[config.mk]
export PLATFORM = ihp-sg13g2
export DESIGN_NAME = ref_particle_prefetcher_flat
export DESIGN_NICKNAME = d
export VERILOG_FILES = /design/src/rtl/ref_particle_prefetcher_if.sv /design/src/rtl/ref_particle_prefetcher.sv /design/src/flat_wrapper.sv
export SDC_FILE = /design/constraint.sdc
export NUM_CORES = 1
export LEC_CHECK = 0
export BUFFER_PORTS_ARGS = -buffer_cell sg13g2_buf_2
export CAP_MARGIN = 10
export CORE_ASPECT_RATIO = 1.25
export CORE_MARGIN = 20
export CORE_UTILIZATION = 59
export DETAILED_ROUTE_END_ITERATION = 7
export GPL_TIMING_DRIVEN = 0
export PLACE_DENSITY = 0.94
export SYNTH_ARGS = -nofsm -noshare
export SYNTH_HDL_FRONTEND = slang
export SYNTH_SLANG_ARGS = --single-unit
[constraint.sdc]
create_clock -name clk -period 2.04 [get_ports clk]
set_input_delay 0.102 -clock clk [delete_from_list [all_inputs] [get_ports clk]]
set_output_delay 0.102 -clock clk [all_outputs]
set_load 0.05 [all_outputs]
[src/rtl/ref_particle_prefetcher_if.sv]
// Reference-particle prefetcher bus: broadcast input side + FIFO head output side.
// slave = prefetcher, master = broadcaster/consumer.
interface ref_particle_prefetcher_if #(
  parameter int OFFSET_WIDTH      = 29,
  parameter int CELL_ID_WIDTH     = 3,
  parameter int DATA_WIDTH        = OFFSET_WIDTH + CELL_ID_WIDTH,
  parameter int PARTICLE_ID_WIDTH = 7
);
  logic                         start;
  logic                         phase;
  logic                         in_valid;
  logic                         in_is_count;
  logic [OFFSET_WIDTH-1:0]      raw_pos_x;
  logic [OFFSET_WIDTH-1:0]      raw_pos_y;
  logic [OFFSET_WIDTH-1:0]      raw_pos_z;
  logic [PARTICLE_ID_WIDTH-1:0] particle_id;
  logic                         ref_ready;
  logic                         ref_valid;
  logic [DATA_WIDTH-1:0]        ref_x;
  logic [DATA_WIDTH-1:0]        ref_y;
  logic [DATA_WIDTH-1:0]        ref_z;
  logic [PARTICLE_ID_WIDTH-1:0] ref_id;
  logic [PARTICLE_ID_WIDTH-1:0] ref_particle_count;
  logic                         busy;
  logic                         done;
  logic                         ovf_err;

  modport slave (
    input  start, phase, in_valid, in_is_count,
    input  raw_pos_x, raw_pos_y, raw_pos_z,
    input  particle_id, ref_ready,
    output ref_valid, ref_x, ref_y, ref_z,
    output ref_id, ref_particle_count,
    output busy, done, ovf_err
  );

  modport master (
    output start, phase, in_valid, in_is_count,
    output raw_pos_x, raw_pos_y, raw_pos_z,
    output particle_id, ref_ready,
    input  ref_valid, ref_x, ref_y, ref_z,
    input  ref_id, ref_particle_count,
    input  busy, done, ovf_err
  );
endinterface

[src/rtl/ref_particle_prefetcher.sv]
// Captures broadcast particles in ascending-ID order into a small FIFO.
// Ports: clk, rst (async high), bus (slave modport of ref_particle_prefetcher_if).
module ref_particle_prefetcher #(
  parameter int OFFSET_WIDTH      = 29,
  parameter int CELL_ID_WIDTH     = 3,
  parameter int DATA_WIDTH        = OFFSET_WIDTH + CELL_ID_WIDTH,
  parameter int PARTICLE_ID_WIDTH = 7,
  parameter int DEPTH             = 4,
  parameter logic [CELL_ID_WIDTH-1:0] CELL_P1_X = 3'b001,
  parameter logic [CELL_ID_WIDTH-1:0] CELL_P1_Y = 3'b001,
  parameter logic [CELL_ID_WIDTH-1:0] CELL_P1_Z = 3'b001,
  parameter logic [CELL_ID_WIDTH-1:0] CELL_P0_X = 3'b010,
  parameter logic [CELL_ID_WIDTH-1:0] CELL_P0_Y = 3'b010,
  parameter logic [CELL_ID_WIDTH-1:0] CELL_P0_Z = 3'b010
) (
  input logic clk,
  input logic rst,
  ref_particle_prefetcher_if.slave bus
);
  localparam int IW = PARTICLE_ID_WIDTH;
  localparam int PW = (DEPTH > 1) ? $clog2(DEPTH) : 1;
  localparam int CW = $clog2(DEPTH + 1);

  if (DATA_WIDTH != OFFSET_WIDTH + CELL_ID_WIDTH) begin : g_bad_dw
    $error("DATA_WIDTH must equal OFFSET_WIDTH + CELL_ID_WIDTH");
  end
  if (DEPTH < 2 || (DEPTH & (DEPTH - 1)) != 0) begin : g_bad_depth
    $error("DEPTH must be a power of 2 and >= 2");
  end
  if (OFFSET_WIDTH < PARTICLE_ID_WIDTH) begin : g_bad_cnt
    $error("count field does not fit in raw_pos_x");
  end

  typedef enum logic [2:0] {
    S_IDLE, S_COUNT, S_FILL, S_DRAIN, S_DONE
  } state_t;

  state_t          state_q;
  logic [PW-1:0]   wr_ptr;
  logic [PW-1:0]   rd_ptr;
  logic [CW-1:0]   occ;
  logic [IW-1:0]   cap_id;
  logic [IW-1:0]   cnt_q;
  logic            busy_q;
  logic            done_q;
  logic            ovf_q;

  logic [DATA_WIDTH-1:0] mem_x [DEPTH];
  logic [DATA_WIDTH-1:0] mem_y [DEPTH];
  logic [DATA_WIDTH-1:0] mem_z [DEPTH];
  logic [IW-1:0]         mem_id [DEPTH];

  logic empty, full, match, push, drop, pop, last;
  logic [CELL_ID_WIDTH-1:0] cell_x, cell_y, cell_z;

  assign empty = (occ == '0);
  assign full  = (occ == CW'(DEPTH));
  assign match = (state_q == S_FILL) && bus.in_valid &&
                 !bus.in_is_count &&
                 (bus.particle_id == cap_id);
  // start wins over any same-cycle capture
  assign push  = match && !full && !bus.start;
  assign drop  = match && full && !bus.start;
  assign pop   = !empty && bus.ref_ready;
  assign last  = (bus.particle_id == cnt_q - IW'(1));

  assign cell_x = bus.phase ? CELL_P1_X : CELL_P0_X;
  assign cell_y = bus.phase ? CELL_P1_Y : CELL_P0_Y;
  assign cell_z = bus.phase ? CELL_P1_Z : CELL_P0_Z;

  always_ff @(posedge clk) begin
    if (push) begin
      mem_x[wr_ptr]  <= {cell_x, bus.raw_pos_x};
      mem_y[wr_ptr]  <= {cell_y, bus.raw_pos_y};
      mem_z[wr_ptr]  <= {cell_z, bus.raw_pos_z};
      mem_id[wr_ptr] <= bus.particle_id;
    end
  end

  always_ff @(posedge clk or posedge rst) begin
    if (rst) begin
      state_q <= S_IDLE;
      wr_ptr  <= '0;
      rd_ptr  <= '0;
      occ     <= '0;
      cap_id  <= '0;
      cnt_q   <= '0;
      busy_q  <= 1'b0;
      done_q  <= 1'b0;
      ovf_q   <= 1'b0;
    end else if (bus.start) begin
      state_q <= S_COUNT;
      wr_ptr  <= '0;
      rd_ptr  <= '0;
      occ     <= '0;
      cap_id  <= '0;
      busy_q  <= 1'b1;
      done_q  <= 1'b0;
      ovf_q   <= 1'b0;
    end else begin
      if (push) begin
        wr_ptr <= wr_ptr + PW'(1);
        cap_id <= cap_id + IW'(1);
      end
      if (pop) rd_ptr <= rd_ptr + PW'(1);
      unique case (1'b1)
        push && !pop: occ <= occ + CW'(1);
        pop && !push: occ <= occ - CW'(1);
        default: ;
      endcase
      if (drop) ovf_q <= 1'b1;
      unique case (state_q)
        S_COUNT: begin
          if (bus.in_valid && bus.in_is_count) begin
            cnt_q  <= bus.raw_pos_x[IW-1:0];
            cap_id <= '0;
            if (bus.raw_pos_x[IW-1:0] == '0) begin
              state_q <= S_DONE;
              busy_q  <= 1'b0;
              done_q  <= 1'b1;
            end else begin
              state_q <= S_FILL;
            end
          end
        end
        S_FILL: begin
          if (push && last) state_q <= S_DRAIN;
        end
        S_DRAIN: begin
          if (empty) begin
            state_q <= S_DONE;
            busy_q  <= 1'b0;
            done_q  <= 1'b1;
          end
        end
        default: ;
      endcase
    end
  end

  // head is gated so an empty FIFO presents all-zero data
  assign bus.ref_valid = !empty;
  assign bus.ref_x     = empty ? '0 : mem_x[rd_ptr];
  assign bus.ref_y     = empty ? '0 : mem_y[rd_ptr];
  assign bus.ref_z     = empty ? '0 : mem_z[rd_ptr];
  assign bus.ref_id    = empty ? '0 : mem_id[rd_ptr];
  assign bus.ref_particle_count = cnt_q;
  assign bus.busy      = busy_q;
  assign bus.done      = done_q;
  assign bus.ovf_err   = ovf_q;
endmodule
[src/flat_wrapper.sv]
// flat-port wrapper written by rule: the top's interface ports become plain ports
module ref_particle_prefetcher_flat 
#(
  parameter int OFFSET_WIDTH      = 29,
  parameter int CELL_ID_WIDTH     = 3,
  parameter int DATA_WIDTH        = OFFSET_WIDTH + CELL_ID_WIDTH,
  parameter int PARTICLE_ID_WIDTH = 7,
  parameter int DEPTH             = 4,
  parameter logic [CELL_ID_WIDTH-1:0] CELL_P1_X = 3'b001,
  parameter logic [CELL_ID_WIDTH-1:0] CELL_P1_Y = 3'b001,
  parameter logic [CELL_ID_WIDTH-1:0] CELL_P1_Z = 3'b001,
  parameter logic [CELL_ID_WIDTH-1:0] CELL_P0_X = 3'b010,
  parameter logic [CELL_ID_WIDTH-1:0] CELL_P0_Y = 3'b010,
  parameter logic [CELL_ID_WIDTH-1:0] CELL_P0_Z = 3'b010
)
  (clk, rst, bus_start, bus_phase, bus_in_valid, bus_in_is_count, bus_raw_pos_x, bus_raw_pos_y, bus_raw_pos_z, bus_particle_id, bus_ref_ready, bus_ref_valid, bus_ref_x, bus_ref_y, bus_ref_z, bus_ref_id, bus_ref_particle_count, bus_busy, bus_done, bus_ovf_err);
  ref_particle_prefetcher_if #(.OFFSET_WIDTH(OFFSET_WIDTH), .CELL_ID_WIDTH(CELL_ID_WIDTH), .DATA_WIDTH(DATA_WIDTH), .PARTICLE_ID_WIDTH(PARTICLE_ID_WIDTH)) bus_i ();
  input logic clk;
  input logic rst;
  input wire logic [$bits(bus_i.start)-1:0] bus_start;
  input wire logic [$bits(bus_i.phase)-1:0] bus_phase;
  input wire logic [$bits(bus_i.in_valid)-1:0] bus_in_valid;
  input wire logic [$bits(bus_i.in_is_count)-1:0] bus_in_is_count;
  input wire logic [$bits(bus_i.raw_pos_x)-1:0] bus_raw_pos_x;
  input wire logic [$bits(bus_i.raw_pos_y)-1:0] bus_raw_pos_y;
  input wire logic [$bits(bus_i.raw_pos_z)-1:0] bus_raw_pos_z;
  input wire logic [$bits(bus_i.particle_id)-1:0] bus_particle_id;
  input wire logic [$bits(bus_i.ref_ready)-1:0] bus_ref_ready;
  output wire logic [$bits(bus_i.ref_valid)-1:0] bus_ref_valid;
  output wire logic [$bits(bus_i.ref_x)-1:0] bus_ref_x;
  output wire logic [$bits(bus_i.ref_y)-1:0] bus_ref_y;
  output wire logic [$bits(bus_i.ref_z)-1:0] bus_ref_z;
  output wire logic [$bits(bus_i.ref_id)-1:0] bus_ref_id;
  output wire logic [$bits(bus_i.ref_particle_count)-1:0] bus_ref_particle_count;
  output wire logic [$bits(bus_i.busy)-1:0] bus_busy;
  output wire logic [$bits(bus_i.done)-1:0] bus_done;
  output wire logic [$bits(bus_i.ovf_err)-1:0] bus_ovf_err;
  assign bus_i.start = bus_start;
  assign bus_i.phase = bus_phase;
  assign bus_i.in_valid = bus_in_valid;
  assign bus_i.in_is_count = bus_in_is_count;
  assign bus_i.raw_pos_x = bus_raw_pos_x;
  assign bus_i.raw_pos_y = bus_raw_pos_y;
  assign bus_i.raw_pos_z = bus_raw_pos_z;
  assign bus_i.particle_id = bus_particle_id;
  assign bus_i.ref_ready = bus_ref_ready;
  assign bus_ref_valid = bus_i.ref_valid;
  assign bus_ref_x = bus_i.ref_x;
  assign bus_ref_y = bus_i.ref_y;
  assign bus_ref_z = bus_i.ref_z;
  assign bus_ref_id = bus_i.ref_id;
  assign bus_ref_particle_count = bus_i.ref_particle_count;
  assign bus_busy = bus_i.busy;
  assign bus_done = bus_i.done;
  assign bus_ovf_err = bus_i.ovf_err;
  ref_particle_prefetcher #(.OFFSET_WIDTH(OFFSET_WIDTH), .CELL_ID_WIDTH(CELL_ID_WIDTH), .DATA_WIDTH(DATA_WIDTH), .PARTICLE_ID_WIDTH(PARTICLE_ID_WIDTH), .DEPTH(DEPTH), .CELL_P1_X(CELL_P1_X), .CELL_P1_Y(CELL_P1_Y), .CELL_P1_Z(CELL_P1_Z), .CELL_P0_X(CELL_P0_X), .CELL_P0_Y(CELL_P0_Y), .CELL_P0_Z(CELL_P0_Z)) u_core (.clk(clk), .rst(rst), .bus(bus_i));
endmodule
[Word level (Yosys, flattened, before mapping)]
Memory sizes are Yosys's and may differ from the RTL's.
Cells that the tools add are included.
Cells by class
  divide/modulo/power cells: 0
  muxes and demuxes: 35
  shift-type cells: 0
  $add $sub $neg: 6
  multiply operators: 0
  reductions and logical operators: 29
  bitwise gates (word level): 1
  eq/ne operators: 10
  $lt $le $gt $ge: 0
Operators with widths (count)
  32-bit two-way mux: 3
  7-bit two-way mux: 5
  3-bit two-way mux: 6
  7-bit equality test: 2
  1-bit logical AND: 12
  1-bit two-way mux: 12
  2-bit two-way mux: 5
  3-bit by 2-bit inequality test with 1-bit output (second input constant): 3
  3-bit case mux with 3 select lines: 1
  4-bit AND reduction: 2
  7-bit by 1-bit adder with 7-bit output (second input constant): 1
  7-bit zero test: 1
  7-bit by 1-bit subtractor with 7-bit output (second input constant): 1
  3-bit by 2-bit equality test with 1-bit output (second input constant): 2
  1-bit zero test: 6
  3-bit case mux with 2 select lines: 1
  2-bit nonzero test: 3
  3-bit nonzero test: 2
  2-bit by 1-bit adder with 2-bit output (second input constant): 2
  1-bit case mux with 2 select lines: 2
  4-bit nonzero test: 1
  3-bit by 1-bit adder with 3-bit output (second input constant): 1
  3-bit by 1-bit equality test with 1-bit output (second input constant): 1
  3-bit equality test (second input constant): 1
  5 further kinds: 5
Word-level totals
  ROM bits: 0
  register bits after elaboration: 27
  memories kept: 4
  bits in latches: 0
  memory bits (writable): 400
  input bits: 101
Memories
  u_core.mem_x: depth 4, width 31, rd ports 1, clocked after memory_dff 0, wr ports 1, line ref_particle_prefetcher.sv:48  | logic [DATA_WIDTH-1:0] mem_x [DEPTH];
  u_core.mem_y: depth 4, width 31, rd ports 1, clocked after memory_dff 0, wr ports 1, line ref_particle_prefetcher.sv:49  | logic [DATA_WIDTH-1:0] mem_y [DEPTH];
  u_core.mem_z: depth 4, width 31, rd ports 1, clocked after memory_dff 0, wr ports 1, line ref_particle_prefetcher.sv:50  | logic [DATA_WIDTH-1:0] mem_z [DEPTH];
  u_core.mem_id: depth 4, width 7, rd ports 1, clocked after memory_dff 0, wr ports 1, line ref_particle_prefetcher.sv:51  | logic [IW-1:0] mem_id [DEPTH];

[Logic depth before layout (Yosys ltp)]
Gate-level depths: netlist (run 1).
  word-level depth: 10
  gate-level depth with buffers: 11

[Worst setup path after synthesis (run 1)]
Ideal clock, no wire load.
  kind: flip-flop to flip-flop
  start point: register u_core.state_q[2]
  end point: memory u_core.mem_z[2][29] in the netlist's numbering
  arrival time: 1394 ps
  setup time: 122 ps
  path slack: 524 ps
  cell stages (with the launch flop): 12
  cell sequence: dfrbpq_1 buf_4 or2_1 or4_1 buf_2 nor4_2 buf_8 and3_2 buf_8 buf_16 buf_8 mux2_1
Between the ends
  word-level cells in the longest chain between the ends: 8
Ends and longest elaborated chain
  from (decl): line ref_particle_prefetcher.sv:38  | state_t state_q;
  from (signal assigned): line ref_particle_prefetcher.sv:82  | state_q <= S_IDLE;
  from (signal assigned): line ref_particle_prefetcher.sv:92  | state_q <= S_COUNT;
  from (signal assigned): line ref_particle_prefetcher.sv:118  | state_q <= S_DONE;
  3-bit by 2-bit equality test with 1-bit output: line ref_particle_prefetcher.sv:58  | assign match = (state_q == S_FILL) && bus.in_valid &&
  1-bit logical AND (2 in a row): line ref_particle_prefetcher.sv:58
  1-bit logical AND: line ref_particle_prefetcher.sv:59  | !bus.in_is_count &&
  1-bit logical AND (2 in a row): line ref_particle_prefetcher.sv:62  | assign push = match && !full && !bus.start;
  1-bit two-way mux: line ref_particle_prefetcher.sv:72  | if (push) begin
  1-bit two-way mux (not written as such): line ref_particle_prefetcher.sv:75  | mem_z[wr_ptr] <= {cell_z, bus.raw_pos_z};
  to (decl): line ref_particle_prefetcher.sv:50
No other way between the ends.

[Final worst setup path (run 1)]
  start point: input bus_particle_id[3]
  end point: memory u_core.mem_z[2][11] in the netlist's numbering
Between the ends
  word-level cells in the longest chain between the ends: 6
Ends and longest elaborated chain
  from (decl): line flat_wrapper.sv:27  | input wire logic [$bits(bus_i.particle_id)-1:0] bus_particle_id;
  7-bit equality test: line ref_particle_prefetcher.sv:60  | (bus.particle_id == cap_id);
  1-bit logical AND: line ref_particle_prefetcher.sv:59
  1-bit logical AND (2 in a row): line ref_particle_prefetcher.sv:62
  1-bit two-way mux: line ref_particle_prefetcher.sv:72
  1-bit two-way mux (not written as such): line ref_particle_prefetcher.sv:75
No other way between the ends.

==> results of run 1 <==
==> Yosys cell counts (all sizes together) <==
| cell type | instances |
|---|---|
| dfrbpq | 411 |
| mux2 | 390 |
| buf | 125 |
| and2 | 99 |
| mux4 | 96 |
| nand2 | 17 |
| nor2 | 16 |
| o21ai | 15 |
| inv | 14 |
| a21oi | 12 |
| xor2 | 12 |
| nor2b | 9 |
| nand3 | 8 |
| a21o | 6 |
| nor3 | 6 |
| nor4 | 6 |
| and3 | 5 |
| or3 | 5 |
| a221oi | 4 |
| nand4 | 4 |
| or2 | 4 |
| or4 | 4 |
| xnor2 | 4 |
| nand2b | 3 |
| nand3b | 3 |
| a22oi | 1 |
| and4 | 1 |
| tiehi | 1 |
| tielo | 1 |
==> per-layer routing <==
| metal | global-route usage, % | up-vias | wire length, um |
|---|---|---|---|
| Metal5 | 0 | - | 1 |
| Metal4 | 0.481 | 2 | 2330 |
| Metal3 | 16.3 | 311 | 28700 |
| Metal2 | 31.1 | 5976 | 41400 |
| Metal1 | - | 6300 | - |
==> what timing repair did <==
action                                  CTS  global route
gates resized for setup                  46            23
hold buffers                             90             0
endpoints found under the setup margin  213           143
hold endpoints to repair                347             0
setup buffers                             1             0
==> critical path, cell delays in order <==
cell and delay, ns:
dlygate4sd3_1 0.39, buf_4 0.12, xor2_1 0.12, or4_1 0.21, buf_2 0.10, nor4_2 0.12, buf_8 0.12, and3_2 0.14
buf_8 0.11, buf_16 0.09, buf_8 0.09, buf_8 0.08, buf_4 0.13, mux2_1 0.20
==> worst min path at each step <==
stage	from	to	slack, ns	depth (start not counted)
floorplan	bus_raw_pos_x[19]	u_core.mem_x[2][19]$_DFFE_PP_	0.23	1
global placement	u_core.bus.ovf_err$_DFFE_PP0P_	u_core.bus.ovf_err$_DFFE_PP0P_	0.28	2
detailed placement	u_core.bus.ovf_err$_DFFE_PP0P_	u_core.bus.ovf_err$_DFFE_PP0P_	0.28	2
CTS	bus_raw_pos_x[2]	u_core.mem_x[2][2]$_DFFE_PP_	0.01	2
global route	bus_raw_pos_x[6]	u_core.mem_x[3][6]$_DFFE_PP_	0.02	2
finish	bus_phase	u_core.mem_z[1][29]$_DFFE_PP_	0.05	2
==> registers in the layout, summed over array words and instances (netlist names) <==
| register | flops |
|---|---|
| u_core.mem_z | 120 |
| u_core.mem_x | 119 |
| u_core.mem_y | 117 |
| u_core.mem_id | 28 |
| u_core.bus.ref_particle_count | 7 |
| u_core.cap_id | 7 |
| u_core.occ | 3 |
| u_core.state_q | 3 |
| u_core.rd_ptr | 2 |
| u_core.wr_ptr | 2 |
| u_core.bus.busy | 1 |
| u_core.bus.done | 1 |
| u_core.bus.ovf_err | 1 |
==> cell families after synthesis <==
group,after synthesis
muxes,486
DFF,411
and+or+nand+nor,190
buffers and inverters,139
AOI/OAI and AO/OA,38
xor gates and xnor gates,16
other,2
==> through the flow <==
stage	hold slack [ns]	TNS, ns
after CTS	0.0141	0
after floorplan	0.231	0
after detailed placement	0.284	-43.63
final	0.0517	0
after global routing	0.0180	0
after global placement	0.282	0
==> cell type report <==
class,count,area (sq um)
plain buffers,122,1910
clock buffers,66,2800
fillers,1975,13700
inverters,14,76.2
multi-input cells,730,13100
flip-flops and latches,411,20100
tie cells,387,2810
repair buffers,365,4090
==> cells in the final DEF, fill, tap and decap left out, types with 3 or more instances in the layout <==
cell type,count
a21o_1,6
a21oi_1,12
a221oi_1,4
and2_1,99
and3_1,3
buf_1,102
buf_16,69
buf_2,209
buf_4,44
buf_8,39
dfrbpq_1,409
dlygate4sd3_1,90
inv_1,14
mux2_1,390
mux4_1,96
nand2_1,17
nand2b_1,3
nand3_1,8
nand3b_1,3
nand4_1,4
nor2_1,16
nor2b_1,9
nor3_1,6
nor4_1,5
o21ai_1,15
or2_1,4
or3_1,5
or4_1,4
tiehi,384
tielo,3
xnor2_1,4
xor2_1,12
==> power breakdown <==
part	total, mW	internal [mW]	switching [mW]
Combinational	0.854	0.331	0.523
Clock	6.70	4.35	2.35
Sequential	11.1	11.0	0.0537
==> flow_summary.yaml, run 1 <==
clocking:
  clock_latency_ns: 0.34
  cts_max_level: 3
  path_clk_slew_ns: 0.03
  tritoncts.num_buffers: 61
  cts-root-buf: "buf_8"
  cts_tree: "done"
  cts_sinks: 411
  cts_buffer_depth: 3
global_routing:
  track_usage_pct: 11.6
  antenna_found_initial: 0
  grt_pass1_wl_mm: 108
  first_global_vias: 13700
  grt-ovfl-total: 0
  grt_max_degree: 9
worst_setup_path:
  r2r-start: "u_core.cap_id[2]$_DFF_PP0_"
  r2r_cells: 13
  rr_endpoint: "u_core.mem_z[2][11]$_DFFE_PP_"
  reg2reg_setup_slack_ns: 0.13
  startpoint: "bus_particle_id[3]"
  worstPathArrival_ns: 2.13
  cp.required_ns: 2.25
  cp_max_fo: 8
  crit_path_end_kind: "register"
  crit_type: "in -> reg"
  start_kind: "input port"
  critPathCapture: "u_core.mem_z[2][11]$_DFFE_PP_"
final_layout:
  syn_to_final_growth_pct: 27.4
  layout.cells.non_filler: 2095
  design_area_sq_um: 44900
  diodes: 0
  post-route-util_pct: 76.7
  nets: 2193
  drive_gt1_share_pct: 17.5
place:
  place_ws_ns: -0.433
  io_buffers: 194
  dp.final_hpwl_mm: 52.3
  dp.cells: 1941
  globalplace.congestion: 0.525
  dpl-instance-area_sq_um: 40400
sta:
  period_share_pct: 94.5
  worst_pin_slew_ns: 0.466
  relSlewSlack_pct: 81.4
  max_freq_ghz: 0.519
  setup_violations: 0
  fin_ws_ns: 0.113
  fin_crit_ns: 1.93
  finalHoldViolations: 0
  final.setup_skew_ns: 0.0103
  fanout_violations: 0
  slew_violations: 0
  grt_setup_unrepaired: "false"
yosys:
  yosys.area_share.xor_xnor_pct: 0.659
  synth_compound_area_share_pct: 1.11
  synth-seq-cells: 411
  syn_area_per_cell_sq_um: 27.5
  synth_area_leaders: "dfrbpq_1, mux2_1, mux4_1, and2_1, buf_16"
  synth.distinct_cells: 35
  yosysTopAreaCellShare_pct: 57.1
  synth_largest_area_cell: "dfrbpq_1"
  ys_warn_count: 1
  yosysSeqAreaShare_pct: 57.1
  synth_area_sq_um: 35300
  synth_comb_area_leader: "multiplexers"
  synth-simple-area-share_pct: 5.01
  synthesis.instances: 1282
  synthMuxAreaShare_pct: 30.4
die:
  rows: 71
  die_h_um: 313
  core_area_sq_um: 58600
  io_pins: 215
  nWellTaps: 0
  dieArea_sq_um: 81100
  die_w_um: 259
  start_util_pct: 60.2
power_and_ir_drop:
  powerDensity_nw_per_um2: 415
  p_total_mw: 18.6
  p_leak_nw: 1270
  ir_drop_uv: 7390
detailed_routing:
  first_iter_violations: 601
  wl_mm: 72.4
  wl_per_cell_um: 34.6
  vias_per_cell: 6.01
  ant_nets: 0
  drc: 0
  vias: 12600
  drt-pass1-iter-count: 5
worst_hold_path:
  hold_class: "in -> reg"
outcome:
  status: "finished, final reports clean"
run:
  drv_cap: 0
Power figures use the tool's default switching activity.
==> inputs of run 2 (changes only) <==
==> constraint.sdc (replaced) <==
create_clock -name clk -period 1.8 [get_ports clk]
set_input_delay 0.09 -clock clk [delete_from_list [all_inputs] [get_ports clk]]
set_output_delay 0.09 -clock clk [all_outputs]
set_load 0.05 [all_outputs]
==> run 2 against run 1 <==
Compared with the run above:
- core utilization is 1.5 points higher
- wire length is 2.1% higher
- sequential cell count stayed put
- via count is 1.9% higher
- critical endpoint is now u_core.mem_y[2][26]$_DFFE_PP_
- highest routed layer unchanged
==> flow_summary.yaml, run 2 (synthesis results as in run 1) <==
sta:
  final.setup_skew_ns: 0.0102
  worst_pin_slew_ns: 0.333
  relSlewSlack_pct: 86.7
  fin_crit_ns: 1.76
  slew_violations: 0
  whs_ns: 0.0376
  max_freq_ghz: 0.567
  finalHoldViolations: 0
  period_share_pct: 98.0
  fanout_violations: 0
  setup_violations: 0
global_routing:
  grt-ovfl-total: 0
  track_usage_pct: 11.7
  first_global_vias: 13800
  antenna_found_initial: 0
  grt_pass1_wl_mm: 108
  grt_max_degree: 9
worst_setup_path:
  crit_type: "reg -> reg"
  critPathSlowestCell: "or4_1"
  worstPathArrival_ns: 1.97
  crit_chain: "or2_1 > or4_1 > nor4_2 > buf_8 > and3_2 > buf_16 > buf_16 > buf_8 > buf_2 > mux2_1"
  slowest_delay_ns: 0.25
  crit_path_end_kind: "register"
  cp.required_ns: 2.01
  cp_max_fo: 8
  start_kind: "register"
power_and_ir_drop:
  ir_drop_uv: 8400
  powerDensity_nw_per_um2: 462
  p_leak_nw: 1240
  p_total_mw: 21.2
detailed_routing:
  wl_mm: 73.9
  vias_per_cell: 6.07
  metal4_length_mm: 2.49
  metal3WireLength_mm: 29.1
  wl_metal2_mm: 42.3
  ant_nets: 0
  wl_per_cell_um: 35.0
  drc: 0
  drt-pass1-iter-count: 4
  first_iter_violations: 662
  vias: 12800
clocking:
  clock_latency_ns: 0.34
  cts_tree: "done"
  cts_buffer_depth: 3
  path_clk_slew_ns: 0.03
  cts-root-buf: "buf_8"
  tritoncts.num_buffers: 61
  cts_max_level: 3
  cts_sinks: 411
run:
  drv_cap: 0
final_layout:
  mostFrequentLayoutCells: "dfrbpq_1, mux2_1, tiehi"
  design_area_sq_um: 45800
  final_common_cell: "dfrbpq_1"
  nets: 2211
  regMostFlops: "u_core.mem_z"
  post-route-util_pct: 78.1
  drive_gt1_share_pct: 19.3
  regArea_sq_um: 20100
  multi_input_area_sq_um: 13100
  layout.cells.non_filler: 2113
  diodes: 0
  nFillCells: 1907
  syn_to_final_growth_pct: 29.9
  largest_reg_flops: 120
  reg.largest.list: "u_core.mem_z: 120 flops, u_core.mem_x: 119 flops, u_core.mem_y: 117 flops"
die:
  rows: 71
  dieArea_sq_um: 81100
  die_w_um: 259
  die_h_um: 313
  io_pins: 215
  nWellTaps: 0
  start_util_pct: 60.2
  core_area_sq_um: 58600
outcome:
  status: "finished, final reports clean"
place:
  globalplace.congestion: 0.525
  dpl-instance-area_sq_um: 40400
  dp.final_hpwl_mm: 52.3
  dp.cells: 1941
  io_buffers: 194
worst_hold_path:
  hold_class: "in -> reg"
run 2: changes by cell type in the layout (fill, tap and decap cells not counted), sizes merged:
cell         delta
buf            +18
dlygate4sd2     +3
dlygate4sd3     -3
run 2: report_power, final:
part,internal [mW],switching (mW)
logic,0.374,0.602
registers,12.5,0.0646
clock network,4.93,2.67
run 2: area by class of cell:
type / count / area share (%)
multi-input combinational: 730 / 28.7
tie: 387 / 6.13
timing repair buffer: 390 / 10.7
buffer: 115 / 4.28
sequential: 411 / 44.0
clock buffer: 66 / 6.11
inverter: 14 / 0.166
run 2: worst max-delay path, delay by kind of cell, from the launching register on:
family                 cells  cell delay (ns)
multiplexers               1             0.22
buffers and inverters      5             0.52
flip-flops                 1             0.19
AND/OR/NAND/NOR            4             0.71
run 2: what timing repair did:
item / CTS / global route
resized for setup: 121 / 50
endpoints found under the hold margin: 351 / 0
setup endpoints to repair: 360 / 221
setup buffers: 9 / 17
pin swaps: 1 / 7
hold buffers: 90 / 0
run 2: path summary, 6_finish.rpt:
path / from / end / slack [ns] / cells past startpoint
setup / recovery: u_core.state_q[2]$_DFFE_PP0P_ / u_core.mem_y[2][26]$_DFFE_PP_ / 0.04 / 10
hold reg to reg: u_core.bus.ovf_err$_DFFE_PP0P_ / u_core.bus.ovf_err$_DFFE_PP0P_ / 0.30 / 2
min in group asynchronous: rst / u_core.state_q[1]$_DFFE_PP0P_ / 0.27 / 4
hold / removal: bus_phase / u_core.mem_z[1][29]$_DFFE_PP_ / 0.04 / 2
max in group asynchronous: rst / u_core.cap_id[0]$_DFF_PP0_ / 1.40 / 4
setup reg to reg: u_core.state_q[2]$_DFFE_PP0P_ / u_core.mem_y[2][26]$_DFFE_PP_ / 0.04 / 10
run 2: through the flow:
step | setup TNS [ns] | worst slack, ns
after floorplan | 0 | 0.284
after global placement | -0.00513 | -0.00292
after detailed placement | -96.50 | -0.673
after CTS | 0 | 0.000129
after global routing | -0.147 | -0.0212
final | 0 | 0.0358
run 2: routing by layer:
layer / vias to the layer above / track usage, % / share of wire, %
Metal5: - / 0 / 0.0081
Metal4: 2 / 0.555 / 3.4
Metal3: 326 / 16.5 / 39
Metal2: 6150 / 31.0 / 57
Metal1: 6346 / - / -
==> inputs of run 3 (changes only) <==
==> constraint.sdc (replaced) <==
create_clock -name clk -period 1.65 [get_ports clk]
set_input_delay 0.0825 -clock clk [delete_from_list [all_inputs] [get_ports clk]]
set_output_delay 0.0825 -clock clk [all_outputs]
set_load 0.05 [all_outputs]
==> run 3 against run 2 <==
Compared with the run above:
- the run now ends with setup timing unresolved
- core utilization up 4.8 points
- register-to-register slack worse by 0.096 ns
- wire length up 13%
- worst setup slack worse by 0.13 ns
- sequential cell count unchanged
- non-clock buffer count up 44
- critical path type is now in -> reg
- critical endpoint is now u_core.mem_z[3][7]$_DFFE_PP_
- largest cell class unchanged
- largest power group unchanged
==> flow_summary.yaml, run 3 (synthesis results as in run 1) <==
worst_setup_path:
  worstPathArrival_ns: 1.97
  crit_type: "in -> reg"
  cp.required_ns: 1.87
  cp_max_fo: 8
  crit_path_end_kind: "register"
  start_kind: "input port"
die:
  rows: 71
  start_util_pct: 60.2
  die_h_um: 313
  nWellTaps: 0
  die_w_um: 259
  core_area_sq_um: 58600
  dieArea_sq_um: 81100
  io_pins: 215
clocking:
  cts_buffer_depth: 3
  cts-root-buf: "buf_8"
  cts_tree: "done"
  tritoncts.num_buffers: 61
  cts_sinks: 411
  clock_latency_ns: 0.34
  cts_max_level: 3
  path_clk_slew_ns: 0.03
sta:
  finalHoldViolations: 0
  max_freq_ghz: 0.572
  fanout_violations: 0
  grt_setup_unrepaired: "true"
  fin_crit_ns: 1.75
  relSlewSlack_pct: 88.3
  slew_violations: 0
  final.setup_skew_ns: 0.00921
  setup_violations: 194
  period_share_pct: 106
  fin_ws_ns: -0.0992
  worst_pin_slew_ns: 0.295
detailed_routing:
  ant_nets: 0
  vias: 13600
  drt-pass1-iter-count: 5
  drc: 0
  first_iter_violations: 912
  vias_per_cell: 6.29
  wl_per_cell_um: 38.6
  wl_mm: 83.2
final_layout:
  nets: 2255
  drive_gt1_share_pct: 21.5
  post-route-util_pct: 83.0
  mostFrequentLayoutCells: "dfrbpq_1, mux2_1, tiehi"
  layout.cells.non_filler: 2157
  final_common_cell: "dfrbpq_1"
  regMostFlops: "u_core.mem_z"
  diodes: 0
  reg.largest.list: "u_core.mem_z: 120 flops, u_core.mem_x: 119 flops, u_core.mem_y: 117 flops"
  syn_to_final_growth_pct: 37.9
  largest_reg_flops: 120
place:
  globalplace.congestion: 0.525
  io_buffers: 194
  dp.final_hpwl_mm: 52.3
  dp.cells: 1941
global_routing:
  use_metal3_pct: 16.9
  metal2_usage_pct: 33.3
  first_global_vias: 14000
  grt_max_degree: 9
  grt_busiest_layer: "Metal2"
  antenna_found_initial: 0
  grtUsagemetal4_pct: 0.544
  grt_pass1_wl_mm: 113
  track_usage_pct: 12.3
  grt-ovfl-total: 0
outcome:
  violations: "setup timing"
  status: "finished, violations left"
worst_hold_path:
  hold_class: "in -> reg"
power_and_ir_drop:
  p_leak_nw: 1170
  powerDensity_nw_per_um2: 477
  ir_drop_uv: 9150
run:
  drv_cap: 0
## run 3: changes by cell type in the layout (fill, tap and decap cells not counted), moves of 3 or more
cell and delta:
buf_16 +63, buf_2 -13, buf_8 +10, buf_1 -9
buf_4 -9, dlygate4sd3_1 +5, dlygate4sd2_1 -3
## run 3: timing repair
action                                  4_1_cts  5_1_grt
hold buffers                                 91        1
setup buffers                                41       44
hold endpoints to repair                    355        4
pin swaps                                     8       12
endpoints found under the setup margin      436      418
resized for setup                           227      163
## run 3: layout make-up
type                            instances  area [sq um]
Inverter                               14          76.2
Tie cell                              387          2810
Fill cell                            1606          9980
Buffer                                107          2270
Sequential cell                       411         20200
Timing Repair Buffer                  442          7390
Clock buffer                           66          2800
Multi-Input combinational cell        730         13100
## run 3: critical path, stage by stage
cell           delay, ns
dlygate4sd3_1       0.40
buf_4               0.12
xor2_1              0.12
or3_1               0.21
nor4_2              0.17
buf_8               0.12
and3_2              0.17
buf_16              0.10
buf_16              0.08
buf_16              0.08
buf_16              0.07
buf_16              0.07
mux2_1              0.16
## run 3: routing by layer
| layer | wire length (um) | vias to the layer above |
|---|---|---|
| Metal5 | 11 | - |
| Metal4 | 3990 | 2 |
| Metal3 | 30700 | 479 |
| Metal2 | 48500 | 6652 |
| Metal1 | - | 6435 |
## run 3: path summary, 6_finish.rpt
kind                                                      from                              to  slack, ns  depth (start not counted)
worst max-delay path                        bus_particle_id[4]    u_core.mem_z[3][7]$_DFFE_PP_       -0.1                         13
worst min-delay path                          bus_raw_pos_x[0]    u_core.mem_x[1][0]$_DFFE_PP_       0.03                          2
worst max register to register      u_core.cap_id[0]$_DFF_PP0_    u_core.mem_z[3][7]$_DFFE_PP_      -0.06                         12
worst min register to register  u_core.bus.ovf_err$_DFFE_PP0P_  u_core.bus.ovf_err$_DFFE_PP0P_       0.29                          2
max in group asynchronous                                  rst     u_core.bus.busy$_DFFE_PP0P_       1.25                          4
min in group asynchronous                                  rst   u_core.state_q[1]$_DFFE_PP0P_       0.27                          4
## run 3: stage by stage
stage                     setup TNS, ns  setup WS [ns]  hold slack [ns]  area (sq um)  power (mW)
after floorplan                       0          0.134            0.212         38100        14.4
after global placement            -2.01         -0.145            0.282         39800        14.6
after detailed placement        -154.82         -0.823            0.284         40400        14.7
after CTS                       -0.0256       -0.00543          -0.0543         46500        23.0
after global routing             -19.84         -0.140         0.000907         48600        23.6
final                             -8.41        -0.0992           0.0317         48600        23.2
## run 3: power breakdown
group | internal, mW | total, mW | switching [mW]
clock network | 5.38 | 8.38 | 2.99
logic | 0.409 | 1.10 | 0.695
registers | 13.6 | 13.7 | 0.0723
total | 19.4 | 23.2 | 3.76
